`src/rtl/pipa_moding_gen_pkg.sv`:
```
// Shared types and helpers for the PIPA moding stimulus generator.
package pipa_sim_pkg;

  localparam int PIPA_CYCLE_LEN_DEF = 6;
  localparam int PIPA_ACC_W_DEF     = 8;

  typedef enum logic [1:0] {MOD_BAL, MOD_PLUS, MOD_MINUS} moding_t;

  // Signed add clamped to the range of a w-bit two's complement value.
  function automatic int sat_add(input int a, input int b, input int w);
    longint s;
    longint hi;
    longint lo;
    s  = longint'(a) + longint'(b);
    hi = (longint'(1) <<< (w - 1)) - 1;
    lo = -(longint'(1) <<< (w - 1));
    if (s > hi) return int'(hi);
    if (s < lo) return int'(lo);
    return int'(s);
  endfunction

endpackage

```
`src/rtl/pipa_moding_gen_axis.sv`:
```
// One PIPA channel: pending net-count, cycle moding latch and PIPDAT output gating.
// force_on is only driven high in builds with PIPA_FAIL_INJECT_EN.
module pipa_axis
  import pipa_sim_pkg::*;
#(
  parameter int CYCLE_LEN = PIPA_CYCLE_LEN_DEF,
  parameter int ACC_W     = PIPA_ACC_W_DEF,
  parameter int PH_W      = $clog2(CYCLE_LEN)
) (
  input  logic                    SIM_CLK,
  input  logic                    SIM_RST,
  input  logic [PH_W-1:0]         phase,
  input  logic                    wrap,
  input  logic                    load_hit,
  input  logic signed [ACC_W-1:0] load_value,
  input  logic                    PIPDAT,
  input  logic                    force_on,
  output logic                    pipa_p,
  output logic                    pipa_m,
  output logic                    pending_nz
);

  localparam int H = CYCLE_LEN / 2;

  moding_t                 mode;
  logic signed [ACC_W-1:0] pending;
  logic signed [ACC_W-1:0] pending_nxt;
  logic [PH_W-1:0]         plus_len;
  logic                    plus_slot;
  int                      sgn;

  // A latch consumes one count toward zero; a coincident load is folded in before clamping.
  always_comb begin
    sgn = 0;
    if (wrap && (pending > 0))      sgn = 1;
    else if (wrap && (pending < 0)) sgn = -1;
    pending_nxt = ACC_W'(sat_add(int'(pending) - sgn,
                                 load_hit ? int'(load_value) : 0, ACC_W));
  end

  always_ff @(posedge SIM_CLK) begin
    if (SIM_RST) begin
      pending <= '0;
      mode    <= MOD_BAL;
    end else begin
      pending <= pending_nxt;
      if (wrap) begin
        if (pending > 0)      mode <= MOD_PLUS;
        else if (pending < 0) mode <= MOD_MINUS;
        else                  mode <= MOD_BAL;
      end
    end
  end

  always_comb begin
    unique case (mode)
      MOD_PLUS:  plus_len = PH_W'(H + 1);
      MOD_MINUS: plus_len = PH_W'(H - 1);
      default:   plus_len = PH_W'(H);
    endcase
  end

  assign plus_slot  = (phase < plus_len);
  assign pipa_p     = PIPDAT & (plus_slot | force_on);
  assign pipa_m     = PIPDAT & (~plus_slot | force_on);
  assign pending_nz = |pending;

endmodule

```
`src/rtl/pipa_moding_gen.sv`:
```
// PIPA pulse-pair stimulus generator: PIPASW edge detect, phase counter and load decode.
// PIPA_FAIL_INJECT_EN adds fail_force for driving illegal simultaneous +/- pulses.
module pipa_moding_gen
  import pipa_sim_pkg::*;
#(
  parameter int N_AXES    = 3,
  parameter int CYCLE_LEN = PIPA_CYCLE_LEN_DEF,
  parameter int ACC_W     = PIPA_ACC_W_DEF,
  localparam int AX_W     = (N_AXES > 1) ? $clog2(N_AXES) : 1,
  localparam int PH_W     = $clog2(CYCLE_LEN)
) (
  input  logic                    SIM_CLK,
  input  logic                    SIM_RST,
  input  logic                    PIPASW,
  input  logic                    PIPDAT,
  input  logic                    load_valid,
  output logic                    load_ready,
  input  logic [AX_W-1:0]         load_axis,
  input  logic signed [ACC_W-1:0] load_value,
  output logic [N_AXES-1:0]       pipa_p,
  output logic [N_AXES-1:0]       pipa_m,
  output logic [PH_W-1:0]         phase,
`ifdef PIPA_FAIL_INJECT_EN
  input  logic [N_AXES-1:0]       fail_force,
`endif
  output logic [N_AXES-1:0]       pending_nz
);

  logic              sw_q;
  logic              sw_rise;
  logic              wrap;
  logic              load_fire;
  logic [N_AXES-1:0] force_vec;

`ifdef PIPA_FAIL_INJECT_EN
  assign force_vec = fail_force;
`else
  assign force_vec = '0;
`endif

  assign load_ready = ~SIM_RST;
  assign load_fire  = load_valid & load_ready;
  assign sw_rise    = PIPASW & ~sw_q;
  assign wrap       = sw_rise && (phase == PH_W'(CYCLE_LEN - 1));

  always_ff @(posedge SIM_CLK) begin
    if (SIM_RST) begin
      sw_q  <= 1'b0;
      phase <= '0;
    end else begin
      sw_q <= PIPASW;
      if (sw_rise) phase <= wrap ? '0 : phase + 1'b1;
    end
  end

  for (genvar i = 0; i < N_AXES; i++) begin : g_axis
    pipa_axis #(
      .CYCLE_LEN(CYCLE_LEN),
      .ACC_W    (ACC_W),
      .PH_W     (PH_W)
    ) u_axis (
      .SIM_CLK   (SIM_CLK),
      .SIM_RST   (SIM_RST),
      .phase     (phase),
      .wrap      (wrap),
      .load_hit  (load_fire && (load_axis == AX_W'(i))),
      .load_value(load_value),
      .PIPDAT    (PIPDAT),
      .force_on  (force_vec[i]),
      .pipa_p    (pipa_p[i]),
      .pipa_m    (pipa_m[i]),
      .pending_nz(pending_nz[i])
    );
  end

endmodule

```
`config.mk`:
```
export PLATFORM = asap7
export DESIGN_NAME = pipa_moding_gen
export DESIGN_NICKNAME = d
export VERILOG_FILES = /design/src/rtl/pipa_moding_gen_pkg.sv /design/src/rtl/pipa_moding_gen_axis.sv /design/src/rtl/pipa_moding_gen.sv
export SDC_FILE = /design/constraint.sdc
export NUM_CORES = 1
export LEC_CHECK = 0
export ABC_AREA = 1
export BUFFER_PORTS_ARGS = -buffer_cell BUFx4_ASAP7_75t_R
export CAP_MARGIN = 10
export CORE_MARGIN = 2.5
export CORE_UTILIZATION = 55
export CORNER = TC
export CTS_CLUSTER_DIAMETER = 30
export DETAILED_ROUTE_END_ITERATION = 8
export GPL_ROUTABILITY_DRIVEN = 0
export PLACE_DENSITY = 0.75
export SLEW_MARGIN = 20
export SYNTH_ARGS = -nofsm -noshare
export SYNTH_HDL_FRONTEND = slang
export SYNTH_SLANG_ARGS = --single-unit
```
`constraint.sdc`:
```
# times in ps, capacitances in fF
create_clock -name SIM_CLK -period 740 [get_ports SIM_CLK]
set_clock_uncertainty 20 [all_clocks]
set_input_delay 37 -clock SIM_CLK [delete_from_list [all_inputs] [get_ports SIM_CLK]]
set_output_delay 37 -clock SIM_CLK [all_outputs]
set_load 3 [all_outputs]
```
==> metrics.md, run 1 <==
| Metric | Value |
|---|---|
| Share of the synthesized area in the top cell type | `15.6%` |
| Via count | `4445` |
| Die Wd | `15.7 um` |
| Via/cell ratio | `6.59` |
| Complex-gate fraction of the synthesized area | `28.2%` |
| Pre-Repair DR Iteration Count | `4` |
| Crit share post-route | `91.7%` |
| Grt peak-use layer | `M2` |
| Hold Crit Class | `input port to flip-flop` |
| Largest net degree at the start of global routing | `17` |
| Worst vdd rail ir drop | `2.78 mV` |
| Post CTS Setup Buffer Count | `0` |
| Clock share of power | `7.8%` |
| Clock tree from TritonCTS | `done` |
| Number of global-route vias before repair | `4348` |
| Synthesized area per cell | `0.110 um^2` |
| GR Util All Layers | `5.96%` |
| Inserted Diodes | `0` |
| Worst relative slew slack | `59.1%` |
| Global-route wire length before repair | `1.98 mm` |
| Yosys cell types | `32` |
| Sw frac | `49.6%` |
| Max Cap Violations | `0` |
| Synth async-reset ratio | `0%` |
| RR Startpoint | `phase[0]$_SDFFE_PP0P_` |
| Port bufs | `27` |
| Crit path max fanout | `14` |
| Clock root buffer | `BUFx4` |
| Die height | `15.7 um` |
| YS warnings | `1` |
| Crit end category | `flip-flop` |
| Fin. Hold Viols | `0` |
| Hold_sp | `PIPASW` |
| H-Tree Depth | `2` |
| WL final | `1.19 mm` |
| Clock Pin Slew Worst Setup and Hold Paths | `20 ps` |
| Layout cell share with drive strength beyond 1 | `22.4%` |
| XOR/XNOR Fraction of Synth Area | `10.6%` |
| Sequential fraction of the synthesis area | `15.6%` |
| Hold WS | `7.20 ps` |
| M2 Use GR | `13.1%` |
| Synth Flop Type | `DFFHQNx1` |
| Fmax | `1470 MHz` |
| Critical Path RT | `764 ps` |
| Gr ovfl total | `0` |
| # fillers | `659` |
| Synth cell count leaders | `NAND2x1 (98), INVx1 (85), AOI21x1 (73)` |
| Post-route ant nets | `0` |
| Seq cells post-synth | `34` |
| PD cells | `7640 nW/um^2` |
| Wire per inst | `1.76 um` |
| Largest family of logic cells by synthesized area | `simple AND/OR/NAND/NOR gates` |
| Switching power | `257 uW` |
| # clock sinks | `34` |
| Cells after synthesis | `579` |
| Adder-Cell Fraction of Synth Area | `3.51%` |
| Status | `finished clean` |
| Synth area leaders | `DFFHQNx1 (16%), NAND2x1 (13%), AOI21x1 (13%), OAI21x1 (9.4%), NOR2x1 (8.4%)` |
| Core Box Area | `113 um^2` |
| Register Area | `9.91 um^2` |
| Hpwl dp | `1.02 mm` |
| Internal power | `262 uW` |
| Worst Max-Slew Pin Slew | `131 ps` |
| Multi-input gate area | `47.6 um^2` |
| Combinational cell fraction of total power | `71.9%` |
| Synth Cell Area | `63.5 um^2` |
| Grt M3 use | `12.6%` |
| Post-Route Utilization | `60.4%` |
| Min cycle time layout | `678 ps` |
| CTS max path bufs | `2` |
| Worst path arrival time | `702 ps` |
| Die footprint | `248 um^2` |
| TritonCTS Buffers | `5` |
| Critical path class | `flip-flop to flip-flop` |
| # setup viols final | `0` |
| GR Util M4 | `1.55%` |
| P&R area growth vs syn | `6.98%` |
| Mapped Nets | `603` |
| Post-synthesis simple-gate area fraction | `32.6%` |
| Worst-Skew Late Latency | `56 ps` |
| Std-Cell Rows | `39` |
| Critical Path Start | `phase[0]$_SDFFE_PP0P_` |
| Setup TNS | `0 ps` |
| Initial core utilization | `56.4%` |
| I/O Pins | `28` |
| Leakage power | `58.7 nW` |
| First DRT Iteration DRCs | `75` |
| Most frequent cell after synthesis | `NAND2x1` |
| Reg power frac | `20.3%` |
| RSZ-0062 raised after global routing | `no` |
| DR DRC count | `0` |
| Slew Viols, Final | `0` |
| CP Launch Type | `flip-flop` |
| Final Net Count | `620` |
| Area leader, netlist | `DFFHQNx1` |
power by group through the flow:
stage          clock (mW)  sequential (mW)  combinational, mW
5_1_grt            0.0424            0.107              0.392
2_1_floorplan           0            0.100              0.345
4_1_cts            0.0407            0.105              0.375
3_5_place_dp            0            0.108              0.374
3_3_place_gp            0            0.108              0.369
6_report           0.0404            0.106              0.373
layout make-up:
cell class	instances	share of cell area (%)
clock buffer	8	1.33
timing repair buffer	33	4.78
sequential	34	14.6
tap	78	3.35
multi-input combinational	433	70.1
inverter	89	5.88
kinds of logic (layout without fill, tap and decap cells):
kind of cell / after synthesis / after routing
buffers and inverters: 112 / 130
adder cells (fa/ha/maj): 12 / 12
XOR/XNOR: 42 / 42
AND/OR/NAND/NOR: 221 / 221
AO/OA/AOI/OAI: 158 / 158
flip-flops: 34 / 34
worst max-delay path, cell delays in order (launching register included):
cell and delay [ps]:
DFFHQNx1 74, INVx5 20, NAND2x2 21, NOR3x2 45, NAND2x2 63, FAx1 129
NAND2x1 43, OAI21x1 19, AOI21x1 22, AOI21x1 14, AOI21x1 18, AOI21x1 15
AO21x1 28, FAx1 58, NAND2x1 28, AND2x2 24, INVx1 9, AOI21x1 12
cell usage in the layout, fill, tap and decap left out, types with 5 or more instances in the layout:
cell | Yosys | final
NAND2x1 | 98 | 98
INVx1 | 85 | 85
AOI21x1 | 73 | 73
NOR2x1 | 61 | 61
OAI21x1 | 51 | 51
DFFHQNx1 | 34 | 34
XOR2x2 | 33 | 33
BUFx4 | 0 | 32
AND2x2 | 31 | 31
AO21x1 | 20 | 20
AND3x1 | 11 | 11
FAx1 | 9 | 9
XNOR2x2 | 7 | 7
OA21x2 | 7 | 7
NAND3x1 | 6 | 6
NAND2x2 | 5 | 5
registers in the layout, indices dropped and copies added (netlist names):
register,flops
g_axis.u_axis.pending,24
phase,3
g_axis.u_axis.mode,6
sw_q,1
worst paths after layout:
kind,endpoint,slack (ps),cells after the start
min,sw_q$_SDFF_PP0_,7,3
max,g_axis[1].u_axis.pending[7]$_SDFF_PP0_,62,17
max reg2reg,g_axis[1].u_axis.pending[7]$_SDFF_PP0_,62,17
min reg2reg,g_axis[2].u_axis.mode[0]$_SDFFE_PP0P_,49,2
stage by stage:
stage          cell area (um^2)  worst slack, ps  cells  power [mW]
2_1_floorplan              63.5             88.6    579       0.445
3_3_place_gp               66.9             75.0    665       0.477
3_5_place_dp               66.9             57.8    665       0.482
4_1_cts                    68.0             61.8    675       0.521
5_1_grt                    68.0             32.1    675       0.542
6_report                   68.0             61.6    675       0.519
per-layer routing:
layer	vias up	wire length (um)
M7	-	0
M3	170	606
M6	0	0
M4	28	95
M5	0	33
M1	1833	-
M2	2414	450
what timing repair did:
action | in CTS | in global routing
hold buffers | 2 | 0
resized for setup | 0 | 0
hold endpoints to repair | 15 | 0
Note: power is estimated with default switching activity, not from simulation.
==> run 2, diff against run 1 <==
--- a/config.mk
+++ b/config.mk
@@ -15,6 +15,7 @@
 export DETAILED_ROUTE_END_ITERATION = 8
 export GPL_ROUTABILITY_DRIVEN = 0
 export PLACE_DENSITY = 0.75
+export RECOVER_POWER = 50
 export SLEW_MARGIN = 20
 export SYNTH_ARGS = -nofsm -noshare
 export SYNTH_HDL_FRONTEND = slang
==> run 2 against run 1 <==
Net effect: total power is essentially flat; clock-buffer cell count unchanged; first-iteration DRC count grew 17%; core utilization is 0.16 points lower; wire length grew 0.25%; via count shrank 0.36%; combinational power about the same; clock power is essentially flat; global-route usage unchanged; critical endpoint unchanged; critical path type unchanged; largest cell class unchanged.
==> metrics.md, run 2 (synthesis gave the netlist of run 1 again) <==
| Metric | Value |
|---|---|
| Status | `finished clean` |
| Worst vdd rail ir drop | `2.78 mV (-0.22%)` |
| Core Box Area | `113 um^2 (unchanged)` |
| Die Wd | `15.7 um (unchanged)` |
| I/O Pins | `28 (unchanged)` |
| # setup viols final | `0 (unchanged)` |
| Multi-input gate area | `47.5 um^2 (-0.24%)` |
| Largest net degree at the start of global routing | `17 (unchanged)` |
| Final WS setup | `65.7 ps (+4.10 ps)` |
| Most frequent CP cell | `AOI21x1` |
| Via/cell ratio | `6.56 (-0.36%)` |
| First DRT Iteration DRCs | `88 (+17%)` |
| Top flop regs | `g_axis.u_axis.pending: 24 flops, g_axis.u_axis.mode: 6 flops, phase: 3 flops` |
| Number of global-route vias before repair | `4348 (unchanged)` |
| Gr ovfl total | `0 (unchanged)` |
| Combinational cell fraction of total power | `71.9% (about the same)` |
| Die footprint | `248 um^2 (unchanged)` |
| Worst-Skew Late Latency | `56 ps (about the same)` |
| WL final | `1.19 mm (+0.25%)` |
| Critical Path RT | `764 ps (about the same)` |
| Max Cap Violations | `0 (unchanged)` |
| Layout cell share with drive strength beyond 1 | `21.8% (-0.67 points)` |
| Critical path's top delay family | `simple AND/OR/NAND/NOR gates` |
| Hold Crit Class | `input port to flip-flop` |
| Worst Max-Slew Pin Slew | `159 ps (+28.5 ps)` |
| Clock root buffer | `BUFx4` |
| DR DRC count | `0 (unchanged)` |
| PD cells | `7660 nW/um^2 (+0.20%)` |
| Slew Viols, Final | `0 (unchanged)` |
| Placed cells | `665 (unchanged)` |
| Std-Cell Rows | `39 (unchanged)` |
| Sw frac | `49.6% (about the same)` |
| CP Launch Type | `flip-flop` |
| Global-route wire length before repair | `1.98 mm (unchanged)` |
| Pre-CTS setup slack | `57.8 ps (unchanged)` |
| RSZ-0062 raised after global routing | `no` |
| Final Net Count | `620 (unchanged)` |
| Critical path class | `flip-flop to flip-flop` |
| Worst relative slew slack | `50.2% (-8.9 points)` |
| Hpwl dp | `1.02 mm (unchanged)` |
| TritonCTS Buffers | `5 (unchanged)` |
| Fin. Hold Viols | `0 (unchanged)` |
| Slowest-stage cell, CP | `FAx1` |
| Crit path max fanout | `14 (unchanged)` |
| H-Tree Depth | `2 (unchanged)` |
| Crit end category | `flip-flop` |
| Hold WS | `7.52 ps (+0.320 ps)` |
| P&R area growth vs syn | `6.70%` |
| Fin cells | `675 (unchanged)` |
| Worst path arrival time | `698 ps (-4 ps)` |
| Crit-path max cell delay | `128 ps (about the same)` |
| Leakage power | `58.4 nW (-0.44%)` |
| Clock Pin Slew Worst Setup and Hold Paths | `20 ps (about the same)` |
| Port bufs | `27 (unchanged)` |
| Top reg by flops | `g_axis.u_axis.pending` |
| Inserted Diodes | `0 (unchanged)` |
| Total power | `519 uW (about the same)` |
| Die height | `15.7 um (unchanged)` |
| Switching power | `257 uW (-0.10%)` |
| Initial core utilization | `56.4% (unchanged)` |
| Clock tree from TritonCTS | `done` |
| Worst path cell trace | `INVx5, NAND2x2, NOR3x2, NAND2x2, FAx1, NAND2x1, OAI21x1, AOI21x1, AOI21x1, AOI21x1, AOI21x1, AO21x1, FAx1, NAND2x1, AND2x2, INVx1, AOI21x1` |
| Wire per inst | `1.76 um (+0.25%)` |
| Clock share of power | `7.8% (about the same)` |
| Register Area | `9.91 um^2 (unchanged)` |
| Crit share post-route | `91.1% (-0.55 points)` |
| Most frequent cells in the layout | `NAND2x1 (100), INVx1 (87), AOI21x1 (73), NOR2x1 (61), OAI21x1 (51)` |
| Post_cts resized | `0 (unchanged)` |
| Post-route ant nets | `0 (unchanged)` |
| Reg power frac | `20.3% (about the same)` |
| Setup TNS | `0 ps (unchanged)` |
| # fillers | `661 (+0.30%)` |
| Post-Route Utilization | `60.2% (-0.16 points)` |
| Pre-Repair DR Iteration Count | `4 (unchanged)` |
| Fmax | `1480 MHz (+0.61%)` |
| CTS max path bufs | `2 (unchanged)` |
| Placed cell area | `66.9 um^2 (unchanged)` |
| Via count | `4429 (-0.36%)` |
| # clock sinks | `34 (unchanged)` |
| Commonest non-fill, non-tap cell in the layout | `NAND2x1` |
| Internal power | `262 uW (about the same)` |
| Buffer and inverter count on the worst path | `2 (unchanged)` |
| Min cycle time layout | `674 ps (-4.10 ps)` |
| Design area | `67.8 um^2 (-0.26%)` |
| GR Util All Layers | `5.96% (unchanged)` |
| Max reg flops | `24 (unchanged)` |
[run 2: cell count changes in the layout (fill, tap and decap cells not counted)]
cell     previous run  this run
BUFx2               3         4
NAND2x1            98       100
INVx2               3         1
INVx1              85        87
NAND2x2             5         3
BUFx4              32        31
[run 2: area by class of cell]
class	instances	area share (%)
flip-flops and latches	34	14.6
repair buffers	33	4.75
multi-input cells	433	70.1
well taps	78	3.35
inverters	89	5.85
clock buffers	8	1.33
[run 2: power by group through the flow]
stage | Clock, mW | Sequential [mW] | Combinational [mW]
floorplan | 0 | 0.100 | 0.345
global placement | 0 | 0.108 | 0.369
detailed placement | 0 | 0.108 | 0.374
CTS | 0.0407 | 0.105 | 0.375
global route | 0.0424 | 0.107 | 0.392
finish | 0.0404 | 0.105 | 0.373
[run 2: path summary, 6_finish.rpt]
check	start	to	slack [ps]	cells after the start
setup / recovery	phase[0]$_SDFFE_PP0P_	g_axis[1].u_axis.pending[7]$_SDFF_PP0_	66	17
hold / removal	PIPASW	sw_q$_SDFF_PP0_	8	3
setup reg to reg	phase[0]$_SDFFE_PP0P_	g_axis[1].u_axis.pending[7]$_SDFF_PP0_	66	17
hold reg to reg	g_axis[2].u_axis.mode[0]$_SDFFE_PP0P_	g_axis[2].u_axis.mode[0]$_SDFFE_PP0P_	49	2
[run 2: timing repair]
item,in CTS,in global routing
setup buffers,0,0
hold buffers,2,0
endpoints found under the hold margin,15,0
[run 2: worst min-delay path, stage by stage]
cell	delay, ps
BUFx2	15
BUFx4	25
AND2x2	20
[run 2: layer usage]
layer | wire length [um] | GRT usage [%] | vias to the layer above
M7 | 0 | 0 | -
M6 | 0 | 0 | 0
M5 | 32 | 1.37 | 0
M4 | 95 | 1.55 | 24
M3 | 608 | 12.6 | 170
M2 | 454 | 13.1 | 2402
M1 | - | - | 1833
==> run 3, diff against run 2 <==
--- a/config.mk
+++ b/config.mk
@@ -9,12 +9,12 @@
 export BUFFER_PORTS_ARGS = -buffer_cell BUFx4_ASAP7_75t_R
 export CAP_MARGIN = 10
 export CORE_MARGIN = 2.5
-export CORE_UTILIZATION = 55
+export CORE_UTILIZATION = 39
 export CORNER = TC
 export CTS_CLUSTER_DIAMETER = 30
 export DETAILED_ROUTE_END_ITERATION = 8
 export GPL_ROUTABILITY_DRIVEN = 0
-export PLACE_DENSITY = 0.75
+export PLACE_DENSITY = 0.57
 export RECOVER_POWER = 50
 export SLEW_MARGIN = 20
 export SYNTH_ARGS = -nofsm -noshare
==> run 3 against run 2 <==
Net effect: setup slack lost 13 ps; combinational power is essentially flat; first-iteration DRC count shrank 40%; flip-flop and latch count is the same; core utilization shrank 17 points; via count shrank 0.77%; critical endpoint unchanged; largest cell class unchanged; largest power group unchanged.
==> metrics.md, run 3 (synthesis gave the netlist of run 1 again) <==
| Metric | Value |
|---|---|
| # fillers | `831 (+26%)` |
| Port bufs | `27 (unchanged)` |
| # clock sinks | `34 (unchanged)` |
| Die height | `17.8 um (+13%)` |
| First DRT Iteration DRCs | `53 (-40%)` |
| RSZ-0062 raised after global routing | `no` |
| Status | `finished clean` |
| I/O Pins | `28 (unchanged)` |
| Largest net degree at the start of global routing | `17 (unchanged)` |
| Initial core utilization | `40.3% (-16 points)` |
| CTS max path bufs | `2 (unchanged)` |
| Crit end category | `flip-flop` |
| Via count | `4395 (-0.77%)` |
| Commonest non-fill, non-tap cell in the layout | `NAND2x1` |
| Top flop regs | `g_axis.u_axis.pending: 24 flops, g_axis.u_axis.mode: 6 flops, phase: 3 flops` |
| Clock Pin Slew Worst Setup and Hold Paths | `23 ps (+3 ps)` |
| Slew Viols, Final | `0 (unchanged)` |
| Number of global-route vias before repair | `4254 (-2.2%)` |
| Pre-Repair DR Iteration Count | `4 (unchanged)` |
| TritonCTS Buffers | `5 (unchanged)` |
| Via/cell ratio | `6.37 (-2.9%)` |
| Core Box Area | `158 um^2 (+40%)` |
| Post-route ant nets | `0 (unchanged)` |
| Most frequent CP cell | `AOI21x1` |
| Wire per inst | `1.80 um (+2.0%)` |
| Max reg flops | `24 (unchanged)` |
| Fin. Hold Viols | `0 (unchanged)` |
| Critical path's top delay family | `simple AND/OR/NAND/NOR gates` |
| Die Wd | `17.8 um (+13%)` |
| Post_cts resized | `0 (unchanged)` |
| # setup viols final | `0 (unchanged)` |
| Hold WS | `5.11 ps (-2.41 ps)` |
| Crit-path max cell delay | `122 ps (-7 ps)` |
| Die footprint | `316 um^2 (+27%)` |
| Setup TNS | `0 ps (unchanged)` |
| Worst path arrival time | `708 ps (+10 ps)` |
| Worst-Skew Late Latency | `56 ps (about the same)` |
| Critical path class | `flip-flop to flip-flop` |
| Fmax | `1460 MHz (-1.8%)` |
| Worst relative slew slack | `49.8% (-0.36 points)` |
| Clock root buffer | `BUFx4` |
| WL final | `1.24 mm (+4.3%)` |
| Crit share post-route | `92.8% (+1.7 points)` |
| Max Cap Violations | `0 (unchanged)` |
| Final Net Count | `621 (+0.16%)` |
| Worst vdd rail ir drop | `2.10 mV (-25%)` |
| Std-Cell Rows | `46 (+18%)` |
| Critical Path RT | `762 ps (-2 ps)` |
| Layout cell share with drive strength beyond 1 | `21.7% (-0.036 points)` |
| Crit path max fanout | `12 (-2)` |
| P&R area growth vs syn | `7.94%` |
| Leakage power | `59.1 nW (+1.1%)` |
| DR DRC count | `0 (unchanged)` |
| Clock tree from TritonCTS | `done` |
| Worst Max-Slew Pin Slew | `161 ps (+1.15 ps)` |
| PD cells | `7740 nW/um^2 (+1.1%)` |
| GR Util All Layers | `4.77% (-1.2 points)` |
| Buffer and inverter count on the worst path | `2 (unchanged)` |
| Worst path cell trace | `INVx1, NAND2x2, NOR3x2, NAND3x1, FAx1, NAND2x1, OAI21x1, AOI21x1, AOI21x1, AOI21x1, AOI21x1, AO21x1, FAx1, NAND2x1, AND2x2, INVx1, AOI21x1` |
| Post-CTS Hold Fix Bufs | `2 (unchanged)` |
| Global-route wire length before repair | `2.02 mm (+1.6%)` |
| Hold Crit Class | `input port to flip-flop` |
| Top reg by flops | `g_axis.u_axis.pending` |
| Inserted Diodes | `0 (unchanged)` |
| CP Launch Type | `flip-flop` |
| Gr ovfl total | `0 (unchanged)` |
| Min cycle time layout | `687 ps (+12.6 ps)` |
| Hpwl dp | `1.09 mm (+6.9%)` |
| Most frequent cells in the layout | `NAND2x1 (100), INVx1 (88), AOI21x1 (73), NOR2x1 (61), OAI21x1 (51)` |
| Slowest-stage cell, CP | `FAx1` |
| H-Tree Depth | `2 (unchanged)` |
| Post CTS Setup Buffer Count | `0 (unchanged)` |
## run 3: metal layers
metal	up-vias	routed length [um]	GRT usage [%]
M1	1837	-	-
M2	2406	539	11.1
M3	129	607	9.77
M4	23	68	1.21
M5	0	24	0.756
M6	0	0	0
M7	-	0	0
## run 3: layout make-up
cell class | instances | area, um^2 | share of cell area [%]
multi-input cells | 433 | 47.5 | 69.3
inverters | 89 | 3.91 | 5.70
clock buffers | 8 | 1.27 | 1.85
flip-flops and latches | 34 | 9.91 | 14.5
well taps | 92 | 2.68 | 3.91
repair buffers | 34 | 3.30 | 4.80
## run 3: metrics by stage
step | worst slack, ps | std cells | power, mW | area (um^2) | util (%)
2_1_floorplan | 88.6 | 579 | 0.445 | 63.5 | -
3_3_place_gp | 87.2 | 680 | 0.479 | 67.4 | 42.8
3_5_place_dp | 73.3 | 680 | 0.482 | 67.4 | 42.8
4_1_cts | 73.3 | 690 | 0.535 | 68.8 | 43.7
5_1_grt | 25.9 | 690 | 0.555 | 68.6 | 43.5
6_report | 53.1 | 690 | 0.531 | 68.6 | 43.5
## run 3: worst paths after layout
path | depth (start not counted) | startpoint | endpoint | slack (ps)
worst min register to register | 2 | g_axis[2].u_axis.mode[0]$_SDFFE_PP0P_ | g_axis[2].u_axis.mode[0]$_SDFFE_PP0P_ | 48
worst max register to register | 17 | phase[0]$_SDFFE_PP0P_ | g_axis[1].u_axis.pending[7]$_SDFF_PP0_ | 53
worst max-delay path | 17 | phase[0]$_SDFFE_PP0P_ | g_axis[1].u_axis.pending[7]$_SDFF_PP0_ | 53
worst min-delay path | 3 | PIPASW | sw_q$_SDFF_PP0_ | 5
## run 3: worst min-delay path: stages
cell and delay [ps]:
BUFx2 15, BUFx4 25, AND2x2 20
## run 3: where the power goes
part	switching, mW	internal (mW)
sequential	0.0225	0.0828
combinational	0.215	0.157
clock	0.0195	0.0337
